## src/rtl/regfile_wb_arbiter_if.sv

```systemverilog
// rtl/regfile_wb_arbiter_if.sv - write-back arbiter request/response bus
interface regfile_wb_arbiter_if #(
  parameter int mem_width = 32,
  parameter int mem_depth = 32
);
  localparam int rd_w = $clog2(mem_depth);

  logic                 alu_valid;
  logic [rd_w-1:0]      alu_rd;
  logic [mem_width-1:0] alu_data;
  logic                 alu_stall;
  logic                 lsu_valid;
  logic                 lsu_ready;
  logic [rd_w-1:0]      lsu_rd;
  logic [mem_width-1:0] lsu_data;
  logic                 we;
  logic [mem_depth-1:0] wr_sel;
  logic [mem_width-1:0] data_in;
  logic [mem_depth-1:0] pending_mask;

  // Arbiter side
  modport slave (
    input  alu_valid, alu_rd, alu_data, lsu_valid, lsu_rd, lsu_data,
    output alu_stall, lsu_ready, we, wr_sel, data_in, pending_mask
  );

  // Requester / observer side
  modport master (
    output alu_valid, alu_rd, alu_data, lsu_valid, lsu_rd, lsu_data,
    input  alu_stall, lsu_ready, we, wr_sel, data_in, pending_mask
  );
endinterface

```

## src/rtl/regfile_wb_arbiter.sv

```systemverilog
// rtl/regfile_wb_arbiter.sv - merges ALU and load-return write-backs into one register write port
module regfile_wb_arbiter #(
  parameter int mem_width    = 32,
  parameter int mem_depth    = 32,
  parameter int fifo_depth   = 2,
  parameter int starve_limit = 4
) (
  input  logic                i_clk,
  input  logic                i_reset,
  regfile_wb_arbiter_if.slave io_wb
);
  localparam int rd_w  = $clog2(mem_depth);
  localparam int ptr_w = $clog2(fifo_depth);
  localparam int cnt_w = $clog2(fifo_depth + 1);
  localparam int stv_w = $clog2(starve_limit + 1);

  logic [rd_w-1:0]      r_fifo_rd   [fifo_depth];
  logic [mem_width-1:0] r_fifo_data [fifo_depth];
  logic [ptr_w-1:0]     r_wptr;
  logic [ptr_w-1:0]     r_rptr;
  logic [cnt_w-1:0]     r_count;
  logic [stv_w-1:0]     r_starve;
  logic                 r_we;
  logic [mem_depth-1:0] r_wr_sel;
  logic [mem_width-1:0] r_data_in;

  logic                 w_empty;
  logic                 w_ready;
  logic                 w_stall;
  logic                 w_push;
  logic                 w_pop;
  logic                 w_grant_alu;
  logic                 w_grant_fifo;
  logic [rd_w-1:0]      w_rd;
  logic [mem_width-1:0] w_data;
  logic [mem_depth-1:0] w_pending;

  assign w_empty = (r_count == '0);
  assign w_ready = (r_count < cnt_w'(fifo_depth));
  // The counter only reaches the limit while the FIFO holds something,
  // so a stall always has a head entry to hand the port to.
  assign w_stall      = (r_starve == stv_w'(starve_limit));
  assign w_grant_fifo = !w_empty && (w_stall || !io_wb.alu_valid);
  assign w_grant_alu  = !w_stall && io_wb.alu_valid;
  assign w_push       = io_wb.lsu_valid && w_ready && !i_reset;
  assign w_pop        = w_grant_fifo;
  assign w_rd         = w_grant_fifo ? r_fifo_rd[r_rptr]   : io_wb.alu_rd;
  assign w_data       = w_grant_fifo ? r_fifo_data[r_rptr] : io_wb.alu_data;

  // Destinations still in flight: live FIFO entries plus the output register
  always_comb begin
    w_pending = r_wr_sel;
    for (int i = 0; i < fifo_depth; i++) begin
      if (cnt_w'(i) < r_count) begin
        w_pending[r_fifo_rd[r_rptr + ptr_w'(i)]] = 1'b1;
      end
    end
    w_pending[0] = 1'b0;
  end

  // FIFO payload storage; contents are don't-care outside the live window
  always_ff @(posedge i_clk) begin
    if (w_push) begin
      r_fifo_rd[r_wptr]   <= io_wb.lsu_rd;
      r_fifo_data[r_wptr] <= io_wb.lsu_data;
    end
  end

  // FIFO pointers, occupancy and starvation counter
  always_ff @(posedge i_clk) begin
    if (i_reset) begin
      r_wptr   <= '0;
      r_rptr   <= '0;
      r_count  <= '0;
      r_starve <= '0;
    end else begin
      if (w_push) begin
        r_wptr <= r_wptr + ptr_w'(1);
      end
      if (w_pop) begin
        r_rptr <= r_rptr + ptr_w'(1);
      end
      case ({w_push, w_pop})
        2'b10:   r_count <= r_count + cnt_w'(1);
        2'b01:   r_count <= r_count - cnt_w'(1);
        default: r_count <= r_count;
      endcase
      // Popping is the only way the FIFO drains, so it also covers "became empty"
      if (w_pop) begin
        r_starve <= '0;
      end else if (w_grant_alu && !w_empty) begin
        r_starve <= r_starve + stv_w'(1);
      end
    end
  end

  // Registered write port; x0 writes are consumed but never reach storage
  always_ff @(posedge i_clk) begin
    if (i_reset) begin
      r_we      <= 1'b0;
      r_wr_sel  <= '0;
      r_data_in <= '0;
    end else if ((w_grant_alu || w_grant_fifo) && (w_rd != '0)) begin
      r_we      <= 1'b1;
      r_wr_sel  <= mem_depth'(1) << w_rd;
      r_data_in <= w_data;
    end else begin
      r_we     <= 1'b0;
      r_wr_sel <= '0;
    end
  end

  assign io_wb.alu_stall    = w_stall;
  assign io_wb.lsu_ready    = w_ready;
  assign io_wb.we           = r_we;
  assign io_wb.wr_sel       = r_wr_sel;
  assign io_wb.data_in      = r_data_in;
  assign io_wb.pending_mask = w_pending;
endmodule

```

## src/flat_wrapper.sv

```systemverilog
// flat-port wrapper written by rule: the top's interface ports become plain ports
module regfile_wb_arbiter_flat 
#(
  parameter int mem_width    = 32,
  parameter int mem_depth    = 32,
  parameter int fifo_depth   = 2,
  parameter int starve_limit = 4
)
  (i_clk, i_reset, io_wb_alu_valid, io_wb_alu_rd, io_wb_alu_data, io_wb_lsu_valid, io_wb_lsu_rd, io_wb_lsu_data, io_wb_alu_stall, io_wb_lsu_ready, io_wb_we, io_wb_wr_sel, io_wb_data_in, io_wb_pending_mask);
  regfile_wb_arbiter_if #(.mem_width(mem_width), .mem_depth(mem_depth)) io_wb_i ();
  input  logic i_clk;
  input  logic i_reset;
  input wire logic [$bits(io_wb_i.alu_valid)-1:0] io_wb_alu_valid;
  input wire logic [$bits(io_wb_i.alu_rd)-1:0] io_wb_alu_rd;
  input wire logic [$bits(io_wb_i.alu_data)-1:0] io_wb_alu_data;
  input wire logic [$bits(io_wb_i.lsu_valid)-1:0] io_wb_lsu_valid;
  input wire logic [$bits(io_wb_i.lsu_rd)-1:0] io_wb_lsu_rd;
  input wire logic [$bits(io_wb_i.lsu_data)-1:0] io_wb_lsu_data;
  output wire logic [$bits(io_wb_i.alu_stall)-1:0] io_wb_alu_stall;
  output wire logic [$bits(io_wb_i.lsu_ready)-1:0] io_wb_lsu_ready;
  output wire logic [$bits(io_wb_i.we)-1:0] io_wb_we;
  output wire logic [$bits(io_wb_i.wr_sel)-1:0] io_wb_wr_sel;
  output wire logic [$bits(io_wb_i.data_in)-1:0] io_wb_data_in;
  output wire logic [$bits(io_wb_i.pending_mask)-1:0] io_wb_pending_mask;
  assign io_wb_i.alu_valid = io_wb_alu_valid;
  assign io_wb_i.alu_rd = io_wb_alu_rd;
  assign io_wb_i.alu_data = io_wb_alu_data;
  assign io_wb_i.lsu_valid = io_wb_lsu_valid;
  assign io_wb_i.lsu_rd = io_wb_lsu_rd;
  assign io_wb_i.lsu_data = io_wb_lsu_data;
  assign io_wb_alu_stall = io_wb_i.alu_stall;
  assign io_wb_lsu_ready = io_wb_i.lsu_ready;
  assign io_wb_we = io_wb_i.we;
  assign io_wb_wr_sel = io_wb_i.wr_sel;
  assign io_wb_data_in = io_wb_i.data_in;
  assign io_wb_pending_mask = io_wb_i.pending_mask;
  regfile_wb_arbiter #(.mem_width(mem_width), .mem_depth(mem_depth), .fifo_depth(fifo_depth), .starve_limit(starve_limit)) u_core (.i_clk(i_clk), .i_reset(i_reset), .io_wb(io_wb_i));
endmodule
```

## config.mk

```make
export PLATFORM = ihp-sg13g2
export DESIGN_NAME = regfile_wb_arbiter_flat
export DESIGN_NICKNAME = d
export VERILOG_FILES = /design/src/rtl/regfile_wb_arbiter_if.sv /design/src/rtl/regfile_wb_arbiter.sv /design/src/flat_wrapper.sv
export SDC_FILE = /design/constraint.sdc
export NUM_CORES = 1
export LEC_CHECK = 0
export CAP_MARGIN = 25
export CORE_MARGIN = 24
export CORE_UTILIZATION = 30
export CTS_CLUSTER_DIAMETER = 30
export DETAILED_ROUTE_END_ITERATION = 8
export DONT_BUFFER_PORTS = 1
export GPL_TIMING_DRIVEN = 0
export SLEW_MARGIN = 20
export SYNTH_ARGS = -nofsm -noshare
export SYNTH_HDL_FRONTEND = slang
export SYNTH_SLANG_ARGS = --single-unit
```

## constraint.sdc

```tcl
create_clock -name i_clk -period 1.51 [get_ports i_clk]
set_clock_uncertainty 0.1 [all_clocks]
set_input_delay 0.302 -clock i_clk [delete_from_list [all_inputs] [get_ports i_clk]]
set_output_delay 0.302 -clock i_clk [all_outputs]
set_load 0.005 [all_outputs]
```

==> impl_metrics.csv, run 1 <==
group,metric,value,unit
timing,drv_fanout,1,
status,violations,"max-fanout violations, negative setup slack",
timing,rsz0062_at_grt,"true",
critical_path,worst_path_most_repeated_cell,"buf_16",
min_path,holdCritPathClass,"in2reg",
placement,hpwlAfterDp,30500,um
critical_path,criticalPathCategory,"reg2out",
clock_tree,path_clk_slew,0.02,ns
global_route,grt_usage,7.32,%
cells_and_area,nFillCells,2702,
critical_path,crit_buf_inv,5,
critical_path,crit_chain,"buf_8 > buf_16 > buf_16 > buf_16 > buf_2 > nand3_1 > o21ai_1 > and2_2 > a21oi_2 > o21ai_1",
logic_synthesis,synth_area,14100,um2
clock_tree,cts_buffers,49,
critical_path,cp-end-kind,"output port",
timing,hold_viol,0,
pwr,peakVddDrop,15.9,mV
critical_path,required,1.11,ns
logic_synthesis,synth_area_leader_cell,"dfrbpq_1",
detailed_routing,vias,6707,
logic_synthesis,synth_cell_types,31,
global_route,first_global_vias,6838,
logic_synthesis,synth_top_area_share,51.1,%
floorplan,n_tap_cell,0,
timing,fin_crit,1.87,ns
global_route,grt_pass1_wl,56100,um
detailed_routing,finalWirelength,39700,um
timing,slew_viol_final,0,
placement,placed_area,15500,um2
logic_synthesis,synthCells,796,
critical_path,crit_path_max_incr_delay,0.24,ns
critical_path,crit_fanout,6,
timing,slew_headroom,88.6,%
cells_and_area,nets,1214,
detailed_routing,drc,0,
timing,max_freq,534,MHz
logic_synthesis,ys_ff_latch,147,
cells_and_area,n_antenna_cell,0,
detailed_routing,dr.pass1.iters,4,
detailed_routing,viasPerCell,5.85,
detailed_routing,wl_metal3,18600,um
timing,setup_slack,-0.361,ns
critical_path,slowest_stage,"and2_2",
global_route,gr-total-overflow,0,
cells_and_area,layout.cells.non_filler,1147,
logic_synthesis,synth-seq-area-share,51.1,%
detailed_routing,wl_per_cell,34.6,um
clock_tree,tritoncts,"built",
detailed_routing,initialDrtViolationCount,447,
pwr,leakage,1790,nW
critical_path,worst_path_dominant_cell_family,"buffers and inverters",
global_route,grt_max_degree,17,
clock_tree,clk_latency,0.37,ns
clock_tree,htreeDepth,5,
floorplan,std_cell_rows,56,
placement,place_congestion,0.542,
critical_path,arrival,1.47,ns
logic_synthesis,syn_avg_cell_area,17.7,um2
logic_synthesis,synth_area_leaders,"dfrbpq_1 (51%), mux2_1 (14%), nor2b_1 (4.6%)",
floorplan,fp.dieW,265,um
timing,setup_tns,-12.51,ns
cells_and_area,area_growth,40.0,%
floorplan,start_util,30.7,%
logic_synthesis,yosysWarnings,1,
floorplan,die_h,265,um
detailed_routing,ant_nets,0,
placement,dp.cells,988,
run,drv_cap,0,
global_route,antenna_found_initial,0,
clock_tree,clock-root-buffer,"buf_8",
cells_and_area,drive_gt1_share,20.6,%
detailed_routing,metal2_length,19500,um
floorplan,io_pins,177,
cells_and_area,stdcell_area,19700,um2
timing,finalCritPeriodShare,124,%
timing,setup_violations,68,
critical_path,cp-start-kind,"flip-flop",
floorplan,core_area,45800,um2
status,status,"finished with violations",
floorplan,die_area,70100,um2
detailed_routing,wl_metal4,1620,um
timing,tightest_slew,0.286,ns
clock_tree,clock_sinks,147,
placement,portBuffers,0,
clock_tree,cts.path.max_buffers,3,
pwr,p_per_area,799,nW/um2
## placed cells by master (no fill, tap or decap), types with 9 or more instances in the layout
cell type,n
buf_1,69
nor2b_1,68
nand2_1,14
nor2_1,53
and2_1,51
dfrbpq_1,142
a21oi_2,26
dlygate4sd3_1,38
nor3_2,22
inv_1,26
tiehi,147
mux2_1,110
buf_8,62
nand3_1,13
nand2b_1,16
nor2_2,9
o21ai_1,45
a21oi_1,42
nor3_1,23
buf_4,20
buf_16,33
buf_2,35
## metrics by stage
stage	power [W]	hold WS (ns)	setup WS, ns	utilization, %
after floorplan	0.00892	0.197	0.111	-
after global placement	0.00963	0.206	-0.300	33.1
after detailed placement	0.00985	0.207	-0.831	33.8
after CTS	0.0154	0.000408	-0.349	41.6
after global routing	0.0164	0.0265	-0.473	43.0
final	0.0158	0.0458	-0.361	43.0
## worst register-to-register path, stage delays in order (launching register included)
cell and delay, ns:
dfrbpq_2 0.19, buf_8 0.08, buf_16 0.07, buf_2 0.08, nand3b_1 0.08, o21ai_1 0.10, buf_2 0.13, buf_1 0.06
buf_1 0.06, buf_2 0.09, nand3_1 0.08, a221oi_1 0.16, buf_2 0.14, and2_1 0.09
## sequential cells by signal, summed over array words and instances (netlist names), 2 cells and up, named ones only
name and cells:
u_core.r_fifo_data 64, u_core.io_wb.wr_sel 32, u_core.r_fifo_rd 10, u_core.r_count 2, u_core.io_wb.data_in 32, u_core.r_starve 3
## worst paths after layout
path,start,end,slack [ns],depth (start not counted)
worst max-delay path,flip-flop,io_wb_pending_mask[11],-0.36,10
worst min-delay path,io_wb_alu_rd[3],u_core.io_wb.wr_sel[8],0.05,4
worst max register to register,flip-flop,u_core.io_wb.wr_sel[2],-0.12,13
worst min register to register,u_core.r_fifo_data[0][22],u_core.r_fifo_data[0][22],0.21,1
## timing repair
| item | in CTS | in global routing |
|---|---|---|
| endpoints found under the hold margin | 74 | 2 |
| gates cloned | 0 | 0 |
| gates resized for setup | 163 | 82 |
| setup endpoints to repair | 164 | 123 |
| pin swaps | 52 | 39 |
| setup buffers | 58 | 23 |
| hold buffers | 37 | 1 |
## cell families (layout without fill, tap and decap cells)
group                  after synthesis  count (layout)  synth area share, %
AND/OR/NAND/NOR                    320             320                 20.2
flip-flops                         147             147                 51.1
AO/OA/AOI/OAI                      131             131                 8.90
multiplexers                       112             112                 14.4
buffers and inverters               80             284                 4.88
XOR/XNOR                             4               4                0.412
other                                2             149                0.103
## Yosys cell counts
| cell | number |
|---|---|
| nand3b_1 | 8 |
| a21oi_1 | 68 |
| nor4_1 | 1 |
| or2_1 | 7 |
| nand2b_2 | 1 |
| buf_1 | 34 |
| nand3_1 | 13 |
| a221oi_1 | 4 |
| mux2_1 | 112 |
| nor3_1 | 45 |
| and3_1 | 6 |
| inv_1 | 13 |
| nor2b_1 | 71 |
| buf_8 | 2 |
| nand2_1 | 22 |
| buf_4 | 8 |
| or3_1 | 5 |
| nand2b_1 | 16 |
| or4_1 | 1 |
| dfrbpq_1 | 147 |
| and2_1 | 58 |
| o21ai_1 | 45 |
| nor2_1 | 62 |
| nand4_1 | 4 |
| tielo | 1 |
| inv_2 | 1 |
| a22oi_1 | 4 |
| xnor2_1 | 4 |
| buf_2 | 22 |
| a21o_1 | 10 |
| tiehi | 1 |
## cell type report
class                      instances  area, um2  area share [%]
buffer                            57        860            4.36
multi-input combinational        567       6580            33.4
tie                              149       1080            5.48
inverter                          14       88.9           0.451
clock inverter                    13       70.8           0.359
clock buffer                      49       1500            7.63
sequential                       147       7210            36.6
timing repair buffer             151       2320            11.8
## layer usage
| layer | share of wire, % | global-route usage (%) | up-vias |
|---|---|---|---|
| Metal5 | 0.030 | 0 | - |
| Metal4 | 4.1 | 0.167 | 2 |
| Metal3 | 47 | 12.3 | 231 |
| Metal2 | 49 | 17.3 | 3100 |
| Metal1 | - | - | 3374 |
## report_power, final
| group | switching (W) | total (W) | internal (W) |
|---|---|---|---|
| Sequential | 0.000373 | 0.00688 | 0.00651 |
| Clock | 0.00144 | 0.00461 | 0.00317 |
| Combinational | 0.00191 | 0.00425 | 0.00235 |
| Total | 0.00373 | 0.0158 | 0.0120 |
Power figures use the tool's default switching activity.
==> inputs of run 2 (changes only) <==
--- a/config.mk
+++ b/config.mk
@@ -6,7 +6,7 @@
 export NUM_CORES = 1
 export LEC_CHECK = 0
 export CAP_MARGIN = 25
-export CORE_MARGIN = 24
+export CORE_MARGIN = 22
 export CORE_UTILIZATION = 30
 export CTS_CLUSTER_DIAMETER = 30
 export DETAILED_ROUTE_END_ITERATION = 8
==> run 2 against run 1 <==
Compared with the run above:
- the run still ends with max-fanout violations, negative setup slack unresolved
- final area fell by 1.0%
- non-clock buffer count fell by 8
- register-to-register slack got worse by 0.02 ns
- hold slack improved by 0.0034 ns
- clock-buffer cell count did not move
- global-route usage rose by 0.20 points
- largest power group unchanged
==> impl_metrics.csv, run 2 (synthesis gave the netlist of run 1 again) <==
group,metric,value,unit
timing,max_freq,541,MHz
clock_tree,clk_latency,0.37,ns
placement,dp.cells,988,
placement,hpwlAfterDp,30200,um
global_route,gr-total-overflow,0,
cells_and_area,n_antenna_cell,0,
cells_and_area,stdcell_area,19500,um2
detailed_routing,vias,6582,
detailed_routing,drc,0,
floorplan,core_area,46600,um2
timing,setup_tns,-12.56,ns
cells_and_area,final_cell_mix,"tiehi (147), dfrbpq_1 (144), mux2_1 (109)",
global_route,grt_max_degree,17,
placement,place_congestion,0.558,
critical_path,required,1.11,ns
timing,slew_headroom,86.2,%
detailed_routing,dr.pass1.iters,5,
detailed_routing,viasPerCell,5.78,
placement,portBuffers,0,
timing,setup_slack,-0.337,ns
placement,placed_area,15500,um2
cells_and_area,mostFrequentLayoutCell,"tiehi",
floorplan,die_area,68000,um2
timing,timing.hold.ws,0.0491,ns
cells_and_area,utilization,41.8,%
detailed_routing,wl_per_cell,34.4,um
floorplan,die_h,261,um
run,drv_cap,0,
timing,fin_crit,1.85,ns
global_route,first_global_vias,6783,
cells_and_area,area_growth,38.5,%
cells_and_area,nets,1206,
clock_tree,clock_sinks,147,
clock_tree,tritoncts,"built",
status,violations,"max-fanout violations, negative setup slack",
timing,rsz0062_at_grt,"true",
detailed_routing,finalWirelength,39200,um
clock_tree,path_clk_slew,0.03,ns
floorplan,std_cell_rows,57,
timing,tightest_slew,0.347,ns
detailed_routing,ant_nets,0,
pwr,leakage,1860,nW
status,status,"finished with violations",
floorplan,n_tap_cell,0,
floorplan,fp.dieW,261,um
critical_path,cp-end-kind,"output port",
timing,setup_violations,85,
timing,drv_fanout,1,
min_path,holdCritPathClass,"in2reg",
pwr,peakVddDrop,7.73,mV
global_route,antenna_found_initial,0,
global_route,grt_pass1_wl,56000,um
clock_tree,clock-root-buffer,"buf_8",
timing,hold_viol,0,
clock_tree,htreeDepth,5,
critical_path,criticalPathCategory,"reg2out",
detailed_routing,initialDrtViolationCount,331,
cells_and_area,layout.cells.non_filler,1139,
pwr,p_per_area,802,nW/um2
floorplan,start_util,30.2,%
cells_and_area,drive_gt1_share,20.4,%
critical_path,arrival,1.45,ns
cells_and_area,regMostFlops,"u_core.r_fifo_data",
clock_tree,cts.path.max_buffers,3,
timing,slew_viol_final,0,
critical_path,crit_fanout,6,
critical_path,cp-start-kind,"flip-flop",
floorplan,io_pins,177,
timing,finalCritPeriodShare,122,%
cells_and_area,largest_reg_flops,64,
clock_tree,cts_buffers,49,
global_route,grt_usage,7.52,%
[run 2: through the flow]
| stage | power, W | worst slack (ns) |
|---|---|---|
| after global routing | 0.0163 | -0.445 |
| after floorplan | 0.00892 | 0.111 |
| after CTS | 0.0154 | -0.328 |
| final | 0.0156 | -0.337 |
| after detailed placement | 0.00987 | -0.879 |
| after global placement | 0.00964 | -0.308 |
[run 2: worst paths after layout]
kind | slack, ns | to | cells past startpoint | startpoint
hold / removal | 0.05 | u_core.r_starve[1] | 3 | io_wb_alu_valid
hold reg to reg | 0.21 | u_core.r_fifo_data[0][19] | 1 | u_core.r_fifo_data[0][19]
setup reg to reg | -0.14 | u_core.io_wb.wr_sel[1] | 11 | u_core.r_count[1]
setup / recovery | -0.34 | io_wb_pending_mask[29] | 9 | flip-flop
[run 2: layer usage]
layer / part of all wire (%) / track usage [%] / wire, um
Metal2: 50 / 17.8 / 19800
Metal3: 47 / 12.7 / 18300
Metal4: 2.9 / 0.102 / 1140
Metal5: 0.031 / 0 / 12
[run 2: power by group]
part	internal [W]	switching (W)	total, W
Combinational	0.00223	0.00188	0.00411
Sequential	0.00651	0.000380	0.00689
Clock	0.00317	0.00147	0.00464
Total	0.0119	0.00373	0.0156
[run 2: repair_timing]
action                                 CTS  global route
setup endpoints to repair              164           145
cloned                                   0             0
setup buffers                           41            18
endpoints found under the hold margin   74             0
hold buffers                            37             0
pin swaps                               43            32
gates resized for setup                179            54
[run 2: area by class of cell]
type	instances	area (um2)
fill	2761	27100
buffer	59	889
sequential	147	7210
tie	149	1080
inverter	14	81.6
clock buffer	49	1500
multi-input combinational	567	6620
clock inverter	13	70.8
timing repair buffer	141	2070
[run 2: worst max-delay path: stages, from the launching register on]
cell	delay, ns
dfrbpq_2	0.19
buf_8	0.08
buf_16	0.07
buf_16	0.07
buf_16	0.06
mux2_1	0.19
nor2_2	0.12
buf_8	0.11
nor2b_1	0.09
or3_1	0.11
